### src/rtl/poisson_spike_gen.sv
// Multi-channel Bernoulli spike source: one Galois LFSR per channel, thresholded
// against a per-channel probability, with saturating spike and cycle counters.
module poisson_spike_gen #(
  parameter int          N_CH         = 4,
  parameter int          LFSR_W       = 16,
  parameter int          PROB_W       = 8,
  parameter int          CNT_W        = 16,
  parameter logic [15:0] SEED_DEFAULT = 16'h0001
) (
  input  logic                     clk,
  input  logic                     rst,
  input  logic                     en,
  input  logic                     seed_load,
  input  logic [LFSR_W-1:0]        seed,
  input  logic [N_CH*PROB_W-1:0]   prob,
  input  logic                     cnt_clear,
  output logic [N_CH-1:0]          spike,
  output logic                     spike_valid,
  output logic [N_CH*CNT_W-1:0]    spike_cnt,
  output logic [CNT_W-1:0]         cycle_cnt
);

  if (!(LFSR_W == 16 || LFSR_W == 32) || PROB_W > LFSR_W) begin : g_bad_params
    $error("poisson_spike_gen: LFSR_W must be 16 or 32 and PROB_W <= LFSR_W");
  end

  localparam logic [LFSR_W-1:0] TAPS = (LFSR_W == 32) ? LFSR_W'(32'h8020_0003)
                                                       : LFSR_W'(16'hB400);

  logic [N_CH-1:0][LFSR_W-1:0] lfsr;
  logic [N_CH-1:0][CNT_W-1:0]  cnt;
  logic [N_CH-1:0]             hit;

  function automatic logic [LFSR_W-1:0] lfsr_step(input logic [LFSR_W-1:0] l);
    return (l >> 1) ^ (l[0] ? TAPS : '0);
  endfunction

  // Channels get distinct rotations of one nonzero base so they never start in lockstep.
  function automatic logic [LFSR_W-1:0] seed_for(input logic [LFSR_W-1:0] base, input int c);
    logic [LFSR_W-1:0] s;
    int k;
    s = (base == '0) ? LFSR_W'(1) : base;
    k = (3 * c) % LFSR_W;
    return (s << k) | (s >> (LFSR_W - k));
  endfunction

  // NOTE: combinational outputs get a default before the loop so no latch is inferred.
  always_comb begin
    hit = '0;
    for (int c = 0; c < N_CH; c++) begin
      hit[c] = lfsr[c][PROB_W-1:0] < prob[c*PROB_W +: PROB_W];
    end
  end

  // NOTE: all state updates are non-blocking so every channel sees pre-edge values.
  always_ff @(posedge clk or posedge rst) begin
    if (rst) begin
      for (int c = 0; c < N_CH; c++) begin
        lfsr[c] <= seed_for(LFSR_W'(SEED_DEFAULT), c);
      end
      spike       <= '0;
      spike_valid <= 1'b0;
    end else if (seed_load) begin
      for (int c = 0; c < N_CH; c++) begin
        lfsr[c] <= seed_for(seed, c);
      end
      spike       <= '0;
      spike_valid <= 1'b0;
    end else if (en) begin
      for (int c = 0; c < N_CH; c++) begin
        lfsr[c] <= lfsr_step(lfsr[c]);
      end
      spike       <= hit;
      spike_valid <= 1'b1;
    end else begin
      spike       <= '0;
      spike_valid <= 1'b0;
    end
  end

  // Counters track the spike register edge-for-edge; clear beats increment.
  always_ff @(posedge clk or posedge rst) begin
    if (rst) begin
      cnt       <= '0;
      cycle_cnt <= '0;
    end else if (cnt_clear) begin
      cnt       <= '0;
      cycle_cnt <= '0;
    end else if (en && !seed_load) begin
      if (cycle_cnt != '1) cycle_cnt <= cycle_cnt + 1'b1;
      for (int c = 0; c < N_CH; c++) begin
        if (hit[c] && cnt[c] != '1) cnt[c] <= cnt[c] + 1'b1;
      end
    end
  end

  assign spike_cnt = cnt;

endmodule

### config.mk
export PLATFORM = asap7
export DESIGN_NAME = poisson_spike_gen
export DESIGN_NICKNAME = d
export VERILOG_FILES = /design/src/rtl/poisson_spike_gen.sv
export SDC_FILE = /design/constraint.sdc
export NUM_CORES = 1
export LEC_CHECK = 0
export BUFFER_PORTS_ARGS = -buffer_cell BUFx4_ASAP7_75t_R
export CORE_AREA = 3 3 14.7 26.4
export CORNER = WC
export DETAILED_ROUTE_END_ITERATION = 10
export DIE_AREA = 0 0 17.7 29.4
export PLACE_DENSITY = 0.81
export RECOVER_POWER = 50
export SLEW_MARGIN = 0
export SYNTH_ARGS = -nofsm -noshare
export SYNTH_HDL_FRONTEND = slang
export SYNTH_SLANG_ARGS = --single-unit
### constraint.sdc
# times in ps, capacitances in fF
create_clock -name clk -period 1105 [get_ports clk]
set_input_delay 55.25 -clock clk [delete_from_list [all_inputs] [get_ports clk]]
set_output_delay 55.25 -clock clk [all_outputs]
set_load 1 [all_outputs]
==> impl_results.md, run 1 <==
* Combinational share of power at 17.0%
* # diodes at 0
* PD cells at 1940 nW/um2
* Library cells used by synthesis at 36
* GR Util All Layers at around 7%
* # resized after CTS at 0
* Cells after Synth at between 900 and 1000
* CTS root buf: BUFx8
* Final Hold Viols at 0
* CTS Sinks at 149
* Max VDD drop at just over 0.0009 V
* Fin crit share at 69.15%
* Ratio of cells with drive above 1 in the final layout at 28.35%
* Setup TNS at 0 ps
* DP HPWL at ~2300 um
* Sequential Power Share at about a third
* Minimum clock period at 764.2 ps
* GP Congestion at 0.5439
* DR vias at about 9600
* Drt pass-1 iters at 4
* Min-delay src: seed[8]
* Core Area at 267.7 um2
* Clock Skew at ~10 ps
* Total die area at 520.4 um2
* Vias in the first global route at 8898
* Initial DRC count at 221
* Critical Path Start Type: input port
* CTS buffer count at 17
* Post-synth top cells: 149 x DFFASRHQNx1, 130 x AO21x1, 128 x INVx1, 67 x NOR2x1, 52 x BUFx2
* Top cells by area, synth: DFFASRHQNx1 44%, AO21x1 8.9%, NOR2x1 4.6%, INVx1 4.4%, OA211x2 3.3%
* Area delta synth->final at 22.63%
* NumNets Final at approximately 1200
* Final Max Slew Viols at 305
* DR WL/cell at 2.211 um
* Count leader, synth: DFFASRHQNx1
* Worst slew pin tran at roughly 740 ps
* Crit path launch: rst
* Int Power at around 210 uW
* DP Area at roughly 150 um2
* Syn. warnings at 1
* Worst-case hold slack at around 19 ps
* Initial Util at 47.64%
* Psw at 87.89 uW
* Register bit total from synthesis at 149
* Hold_buf cts at 1
* Fmax at ~1300 MHz
* Worst setup EP type: asynchronous set/reset pin
* Clk Latency, worst-skew pair at 116 ps
* H-tree depth at 4
* Final Worst Setup Slack at around 340 ps
* Ys async rst share at 100.0%
* Total of max-cap violations at 1
* Antenna-violating nets left at 0
* PortBufs at 137
* Number of fillers in the final layout at 1428
* Largest net degree at the start of global routing at 71
* Sw frac at 28.97%
* Routed WL at 3036 um
* Worst min path class: input port to flop
* DRC Markers at 0
* Outcome: finished with violations
* Ports at 138
* RSZ-0062 raised after global routing: false
* CTS tree: done
* Die width at 17.70 um
* Clock tree buffer depth at 2
* Slew Limit Headroom at -132.1%
* Total power at 303.4 uW
* First-pass GRT wire length at between 4000 and 5000 um
* Crit Path Category: input port to asynchronous set/reset pin
* Top cell type's share of synthesized area at around 44%
* Clock network power share at 51.0%
* Syn Area/Cell at 0.1365 um2
* Final setup fails at 0
* Main synth FF type: DFFASRHQNx1
* Largest area contributor in the netlist: DFFASRHQNx1
* Via density at 6.969
* Clock transition at the registers of the reported paths at 19 ps
* Seq/Total Area, Yosys at approximately 44%
* Row count at 85
* Worst path arrival time at 788 ps
* R2r startpoint: cycle_cnt[0]
* CP required at 1129 ps
* Violated checks: max-capacitance violations, max-slew violations
* Pre-CTS WS at 457.4 ps
* Post-CTS Setup Bufs at 0
* Worst-path maximum fanout at 69
* Cell Area, Synth at 127.5 um2
* Die Height at 29.40 um
* Total grt overflow at 0
* Final std cell area, no fill at 156.4 um2
* Leakage at 1.729 uW
-- placed cells by master, fill, tap and decap left out, types with 15 or more instances in the layout --
| master | Yosys | layout |
|---|---|---|
| DFFASRHQNx1 | 149 | 149 |
| TIEHIx1 | 1 | 149 |
| BUFx4 | 0 | 135 |
| AO21x1 | 130 | 130 |
| INVx1 | 128 | 128 |
| NOR2x1 | 67 | 67 |
| AND3x1 | 41 | 41 |
| NAND2x1 | 39 | 39 |
| OR2x2 | 39 | 39 |
| OA211x2 | 36 | 36 |
| OR3x1 | 33 | 33 |
| AND2x2 | 32 | 32 |
| OR4x1 | 20 | 20 |
| AOI21x1 | 19 | 19 |
| OAI21x1 | 16 | 16 |
| BUFx16f | 0 | 16 |
| AND4x1 | 15 | 15 |
-- worst paths after layout --
check,slack [ps],depth (start not counted),endpoint
setup / recovery,341,4,lfsr[0]
hold / removal,19,3,lfsr[46]
setup reg to reg,550,6,cycle_cnt[13]
hold reg to reg,92,1,spike_cnt[15]
max in group clk,432,8,spike_cnt[22]
min in group asynchronous,183,3,spike_cnt[50]
-- metal layers --
metal	global-route usage (%)	wire length, um
M2	13.72	961
M3	14.42	1532
M4	3.194	377
M5	2.755	164
M6	0	0
M7	0	0
-- state kept, by name (all words and copies together), names as in the netlist --
register / count
spike_valid: 1
cycle_cnt: 16
lfsr: 64
spike_cnt: 64
spike: 4
-- cells by family (layout without fill, tap and decap cells) --
logic type	count (synthesis)	after routing	share of synthesized area, %
other	1	149	0.03430
xor gates and xnor gates	24	24	3.030
buffers and inverters	183	304	7.638
adders and majority gates	2	2	0.2058
AOI/OAI and AO/OA	248	248	20.71
DFF	149	149	44.29
and+or+nand+nor	327	327	24.09
-- power groups by stage --
stage	sequential, uW	clock, uW	combinational [uW]
after global placement	98.4	0	50.5
after global routing	97.5	161	54.5
final	97.0	155	51.7
after detailed placement	98.4	0	51.0
after floorplan	97.1	0	42.5
after CTS	96.9	156	51.3
-- stage by stage --
step / util, % / cells
finish: 58.41 / 1373
global route: 58.41 / 1373
CTS: 58.50 / 1373
detailed placement: 55.81 / 1340
global placement: 55.81 / 1340
floorplan: - / 1082
-- critical path, stage by stage --
cell,delay (ps)
BUFx2,23
BUFx4,37
INVx1,310
BUFx2,300
-- cell type report --
class / count / area, um2 / area share (%)
tap: 170 / 4.957 / 3.170
inverter: 129 / 5.657 / 3.618
clock inverter: 9 / 0.7727 / 0.4942
clock buffer: 23 / 6.371 / 4.075
sequential: 149 / 56.48 / 36.12
timing repair buffer: 143 / 14.36 / 9.184
tie: 149 / 6.517 / 4.168
multi-input combinational: 601 / 61.25 / 39.17
(Power assumes the default switching activity.)
==> inputs of run 2 (changes only) <==
==> constraint.sdc (replaced) <==
# times in ps, capacitances in fF
create_clock -name clk -period 760 [get_ports clk]
set_input_delay 38 -clock clk [delete_from_list [all_inputs] [get_ports clk]]
set_output_delay 38 -clock clk [all_outputs]
set_load 1 [all_outputs]
==> run 2 against run 1 <==
The flow finishes with violations (max-slew violations). Sequential power increased by 45%. Count of clock-buffer cells in the layout decreased by 1. Critical path depth increased by 1. Combinational power increased by 46%. Flip-flop and latch count unchanged. Worst setup slack got worse by 180 ps. Sequential share of layout area decreased by 0.16 points. First-iteration DRC count increased by 8.6%. Register-to-register slack got worse by 340 ps.
==> impl_results.md, run 2 (same netlist as run 1, synthesis figures left out) <==
* DRC Markers at 0 (unchanged)
* Worst-case hold slack at 3.181 ps (-15.47 ps)
* CP max stage delay at 264 ps (-46 ps)
* R2r worst-path depth at 6 (unchanged)
* CP cell instances: BUFx2 > BUFx2 > NAND2x1 > OA211x2 > OR2x2
* # resized after CTS at 0 (unchanged)
* H-tree depth at 4 (unchanged)
* CTS tree: done
* Area delta synth->final at 23.19%
* Ports at 138 (unchanged)
* Worst path arrival time at 692 ps (-96 ps)
* Violated checks: max-slew violations
* Number of fillers in the final layout at 1432 (+0.28%)
* Minimum clock period at 597.1 ps
* Vias in the first global route at 9002 (+1.2%)
* Hold_buf cts at 11 (+10)
* Die Height at 29.40 um (unchanged)
* R2r startpoint: cycle_cnt[0]
* Final Max Slew Viols at 135 (-56%)
* DR vias at 9541 (-0.28%)
* Worst min path class: input port to flop
* Critical Path Start Type: input port
* Largest net degree at the start of global routing at 86 (+21%)
* Worst setup path endpoint: lfsr[7]
* Total grt overflow at 0 (unchanged)
* Fmax at ~1700 MHz
* Core Area at 267.7 um2 (unchanged)
* Drt pass-1 iters at 5 (+1)
* Most frequent cells in the layout: 149 x DFFASRHQNx1, 149 x TIEHIx1, 135 x BUFx4, 130 x AO21x1, 126 x INVx1
* Row count at 85 (unchanged)
* DP Area at 149.5 um2 (about the same)
* Die width at 17.70 um (unchanged)
* CP required at 855 ps (-274 ps)
* PD cells at 2767 nW/um2 (+43%)
* Final setup fails at 0 (unchanged)
* Initial Util at 47.64% (unchanged)
* Total of max-cap violations at 0 (-1)
* RSZ-0062 raised after global routing: false
* RR Endpoint: cycle_cnt[13]
* Via density at 6.889 (-1.1%)
* Clk Latency, worst-skew pair at 115 ps (about the same)
* Clock transition at the registers of the reported paths at 19 ps (about the same)
* Post-CTS Setup Bufs at 0 (unchanged)
* CP dominant cell by count: BUFx2
* Outcome: finished with violations
* Fin crit share at roughly four fifths
* Total die area at 520.4 um2 (unchanged)
* Worst setup EP type: flop
* Reg2reg setup slack at 212 ps (-338 ps)
* Ratio of cells with drive above 1 in the final layout at 29.22% (+0.87 points)
* Final Hold Viols at 0 (unchanged)
* PortBufs at 137 (unchanged)
* Pre-CTS WS at 218.6 ps (-238.8 ps)
* DP HPWL at 2337 um (+0.50%)
* Crit Path Category: input port to flop
* Setup TNS at 0 ps (unchanged)
* Final std cell area, no fill at 157.1 um2 (+0.46%)
* Routed WL at 3078 um (+1.4%)
* Worst slew pin tran at 455.9 ps (-286.7 ps)
* Max VDD drop at 0.001390 V (+49%)
* First-pass GRT wire length at 4724 um (+0.83%)
* CTS Sinks at 149 (unchanged)
* Crit path launch: en
* DR WL/cell at 2.222 um (+0.50%)
* Clock tree buffer depth at 2 (unchanged)
* Slew Limit Headroom at -42.46% (+90 points)
* CP max stage cell: BUFx2
* Initial DRC count at 240 (+8.6%)
* # diodes at 0 (unchanged)
* CTS root buf: BUFx8
* GR Util All Layers at 7.074% (+0.083 points)
* CTS buffer count at 17 (unchanged)
* Worst-path maximum fanout at 67 (-2.9%)
* Clock Skew at 9.350 ps (-1.059 ps)
* Antenna-violating nets left at 0 (unchanged)
* Leakage at 1.736 uW (+0.44%)
* GP Congestion at 0.5483 (+0.81%)
* NumNets Final at 1255 (+0.97%)
* Final Worst Setup Slack at 162.9 ps (-177.9 ps)
run 2: cell types whose count changed in the layout (fill, tap and decap cells not counted), sizes merged:
| cell | previous run | this run |
|---|---|---|
| INV | 138 | 139 |
| BUF | 166 | 177 |
run 2: how the worst min path moves through the flow:
stage | startpoint | endpoint | slack [ps] | cells past startpoint
detailed placement | spike_cnt[15] | spike_cnt[15] | 91 | 1
CTS | seed[10] | lfsr[10] | 0.1 | 3
finish | seed[14] | lfsr[14] | 3 | 3
global route | seed[14] | lfsr[14] | 0.7 | 3
floorplan | en | spike_valid | 75 | 2
global placement | spike_cnt[15] | spike_cnt[15] | 89 | 1
run 2: power by group:
| group | leakage [uW] | internal [uW] | total, uW | switching (uW) |
|---|---|---|---|---|
| Sequential | 0.307 | 131 | 141 | 9.48 |
| Combinational | 1.29 | 36.5 | 75.4 | 37.6 |
| Clock | 0.144 | 137 | 218 | 81.5 |
| Total | 1.74 | 304 | 435 | 129 |
run 2: through the flow:
step / util [%] / instances / power, uW
2_1_floorplan: - / 1082 / 202.2
3_3_place_gp: 55.84 / 1341 / 216.0
3_5_place_dp: 55.84 / 1341 / 216.6
4_1_cts: 58.72 / 1384 / 436.3
5_1_grt: 58.68 / 1385 / 447.9
6_report: 58.68 / 1385 / 434.6
run 2: worst max-delay path: cells and delay by family:
family,cells,cell delay (ps)
compound gates,1,81
buf+inv,2,443
simple gates,2,94
run 2: cell type report:
cell class	instances	area [um2]	area share [%]
clock inverters	10	0.8602	0.5476
clock buffers	22	6.036	3.843
tie cells	149	6.517	4.149
flip-flops and latches	149	56.48	35.96
repair buffers	155	15.24	9.699
well taps	170	4.957	3.156
inverters	129	5.745	3.657
multi-input cells	601	61.25	38.99
run 2: metal layers:
metal	wire length [um]	GRT usage, %
M2	984	13.66
M5	149	2.998
M4	361	2.794
M6	0	0
M7	0	0
M3	1582	14.96
==> inputs of run 3 (changes only) <==
==> constraint.sdc (replaced) <==
# times in ps, capacitances in fF
create_clock -name clk -period 600 [get_ports clk]
set_input_delay 30 -clock clk [delete_from_list [all_inputs] [get_ports clk]]
set_output_delay 30 -clock clk [all_outputs]
set_load 1 [all_outputs]
==> run 3 against run 2 <==
The flow still finishes with violations (max-slew violations). Largest power group unchanged. Final area is 0.96% higher. Sequential power increased by 26%. Flip-flop and latch count did not move.
==> impl_results.md, run 3 (same netlist as run 1, synthesis figures left out) <==
* Core Area at 267.7 um2 (unchanged)
* Antenna-violating nets left at 0 (unchanged)
* Final Max Slew Viols at 117 (-13%)
* CP required at 683 ps (-172 ps)
* Clock network power share at 51.4% (+1.2 points)
* Min-Delay Path Depth at 3 (unchanged)
* Final setup fails at 0 (unchanged)
* DP HPWL at 2356 um (+0.84%)
* PortBufs at 137 (unchanged)
* Total of max-cap violations at 0 (unchanged)
* Clock tree buffer depth at 2 (unchanged)
* Clk Latency, worst-skew pair at 119 ps (+4 ps)
* GR Util All Layers at 7.079% (about the same)
* GP Congestion at 0.5635 (+2.8%)
* RR Endpoint: cycle_cnt[13]
* Ratio of cells with drive above 1 in the final layout at 30.00% (+0.78 points)
* Hold worst-path end: lfsr[38]
* Row count at 85 (unchanged)
* Worst setup EP type: flop
* CTS Sinks at 149 (unchanged)
* Fin crit share at around nine tenths
* Ports at 138 (unchanged)
* Die Height at 29.40 um (unchanged)
* Psw at 158.2 uW (+23%)
* Sw frac at 28.07% (-1.5 points)
* Clock transition at the registers of the reported paths at 18 ps (about the same)
* Sequential Power Share at 31.5% (-0.9 points)
* Min-delay src: seed[0]
* Cell count after placement at 1347 (+0.45%)
* RSZ-0062 raised after global routing: false
* CTS buffer count at 17 (unchanged)
* Max VDD drop at 0.002167 V (+56%)
* Clock Skew at 11.47 ps (+2.117 ps)
* Slew Limit Headroom at -26.56% (+16 points)
* H-tree depth at 4 (unchanged)
* Vias in the first global route at 8995 (-0.078%)
* # resized after CTS at 0 (unchanged)
* Reg area at 56.48 um2 (unchanged)
* Most frequent cells in the layout: 149 x DFFASRHQNx1, 149 x TIEHIx1, 135 x BUFx4, 130 x AO21x1, 127 x INVx1
* Combinational share of power at 17.1% (-0.2 points)
* Leakage at 1.759 uW (+1.3%)
* Outcome: finished with violations
* Critical Path Start Type: flop
* DR WL/cell at 2.181 um (-1.9%)
* Area delta synth->final at 24.37%
* Setup TNS at 0 ps (unchanged)
* Drt pass-1 iters at 4 (-1)
* Number of fillers in the final layout at 1339 (-6.5%)
* R2r startpoint: cycle_cnt[1]
* NumNets Final at 1270 (+1.2%)
* Worst slew pin tran at 405.0 ps (-50.90 ps)
* Worst-path maximum fanout at 6 (-91%)
* DRC Markers at 0 (unchanged)
* Area of the multi-input gates at 61.25 um2 (unchanged)
* CTS root buf: BUFx8
* Reg2reg setup slack at 68 ps (-144 ps)
* Via density at 6.796 (-1.4%)
* Fin cells at 1400 (+1.1%)
* PD cells at 3553 nW/um2 (+28%)
* R2r worst-path depth at 6 (unchanged)
* Int Power at 403.6 uW (+33%)
* Minimum clock period at between 500 and 600 ps
* Worst path arrival time at 615 ps (-77 ps)
* CTS tree: done
* Largest net degree at the start of global routing at 71 (-17%)
* Fmax at 1881 MHz
* First-pass GRT wire length at 4751 um (+0.57%)
* Violated checks: max-slew violations
* DR vias at 9514 (-0.28%)
* # diodes at 0 (unchanged)
* Final Hold Viols at 0 (unchanged)
* Initial Util at 47.64% (unchanged)
* Routed WL at 3053 um (-0.81%)
* Die width at 17.70 um (unchanged)
* Worst min path class: input port to flop
* Total grt overflow at 0 (unchanged)
* Initial DRC count at 255 (+6.3%)
* Total die area at 520.4 um2 (unchanged)
* Crit Path Category: flop to flop
* Share of the core filled with cells at 59.24% (+0.56 points)
==> run 3: cell type report <==
cell class	instances	area share, %
clock buffer	28	4.358
clock inverter	4	0.2390
inverter	129	3.613
multi-input combinational	601	38.62
sequential	149	35.62
tap	170	3.126
tie	149	4.110
timing repair buffer	170	10.32
==> run 3: metrics by stage <==
stage	power [uW]	worst slack (ps)	cell area [um2]	hold WS, ps
6_report	563.5	68.47	158.6	6.880
5_1_grt	581.3	57.36	158.6	0.6270
4_1_cts	566.0	71.07	158.8	1.801
3_5_place_dp	274.4	76.93	150.0	75.25
3_3_place_gp	273.6	78.99	150.0	75.11
2_1_floorplan	255.7	68.69	134.0	66.76
==> run 3: worst max-delay path by stage <==
stage	to	cells after the start	slack, ps	from
floorplan	cycle_cnt[13]	8	69	cycle_cnt[0]
global placement	cycle_cnt[13]	6	79	cycle_cnt[1]
detailed placement	cycle_cnt[13]	6	77	cycle_cnt[1]
CTS	cycle_cnt[13]	6	71	cycle_cnt[1]
global route	cycle_cnt[13]	6	57	cycle_cnt[1]
finish	cycle_cnt[13]	6	68	cycle_cnt[1]
==> run 3: worst max-delay path: stages (launching register included) <==
cell,delay (ps)
DFFASRHQNx1,115
OR5x1,95
OR3x1,66
OR4x2,90
OR3x1,66
OAI21x1,21
OA211x2,41
==> run 3: metal layers <==
metal | part of all wire (%) | track usage [%] | vias up | wire (um)
M1 | - | - | 3614 | -
M2 | 30 | 13.12 | 5203 | 928
M3 | 52 | 14.98 | 602 | 1573
M4 | 13 | 3.711 | 93 | 410
M5 | 4.6 | 2.671 | 2 | 141
M6 | 0 | 0 | 0 | 0
M7 | 0 | 0 | - | 0
==> run 3: what timing repair did <==
item | 4_1_cts | 5_1_grt
endpoints found under the hold margin | 124 | 0
hold buffers | 21 | 0
setup buffers | 0 | 0
==> run 3: power by group through the flow <==
stage	Sequential, uW	Combinational (uW)	Clock [uW]
finish	177	96.4	290
global route	178	102	301
CTS	177	96.4	292
detailed placement	180	94.1	0
global placement	180	93.4	0
floorplan	178	77.6	0
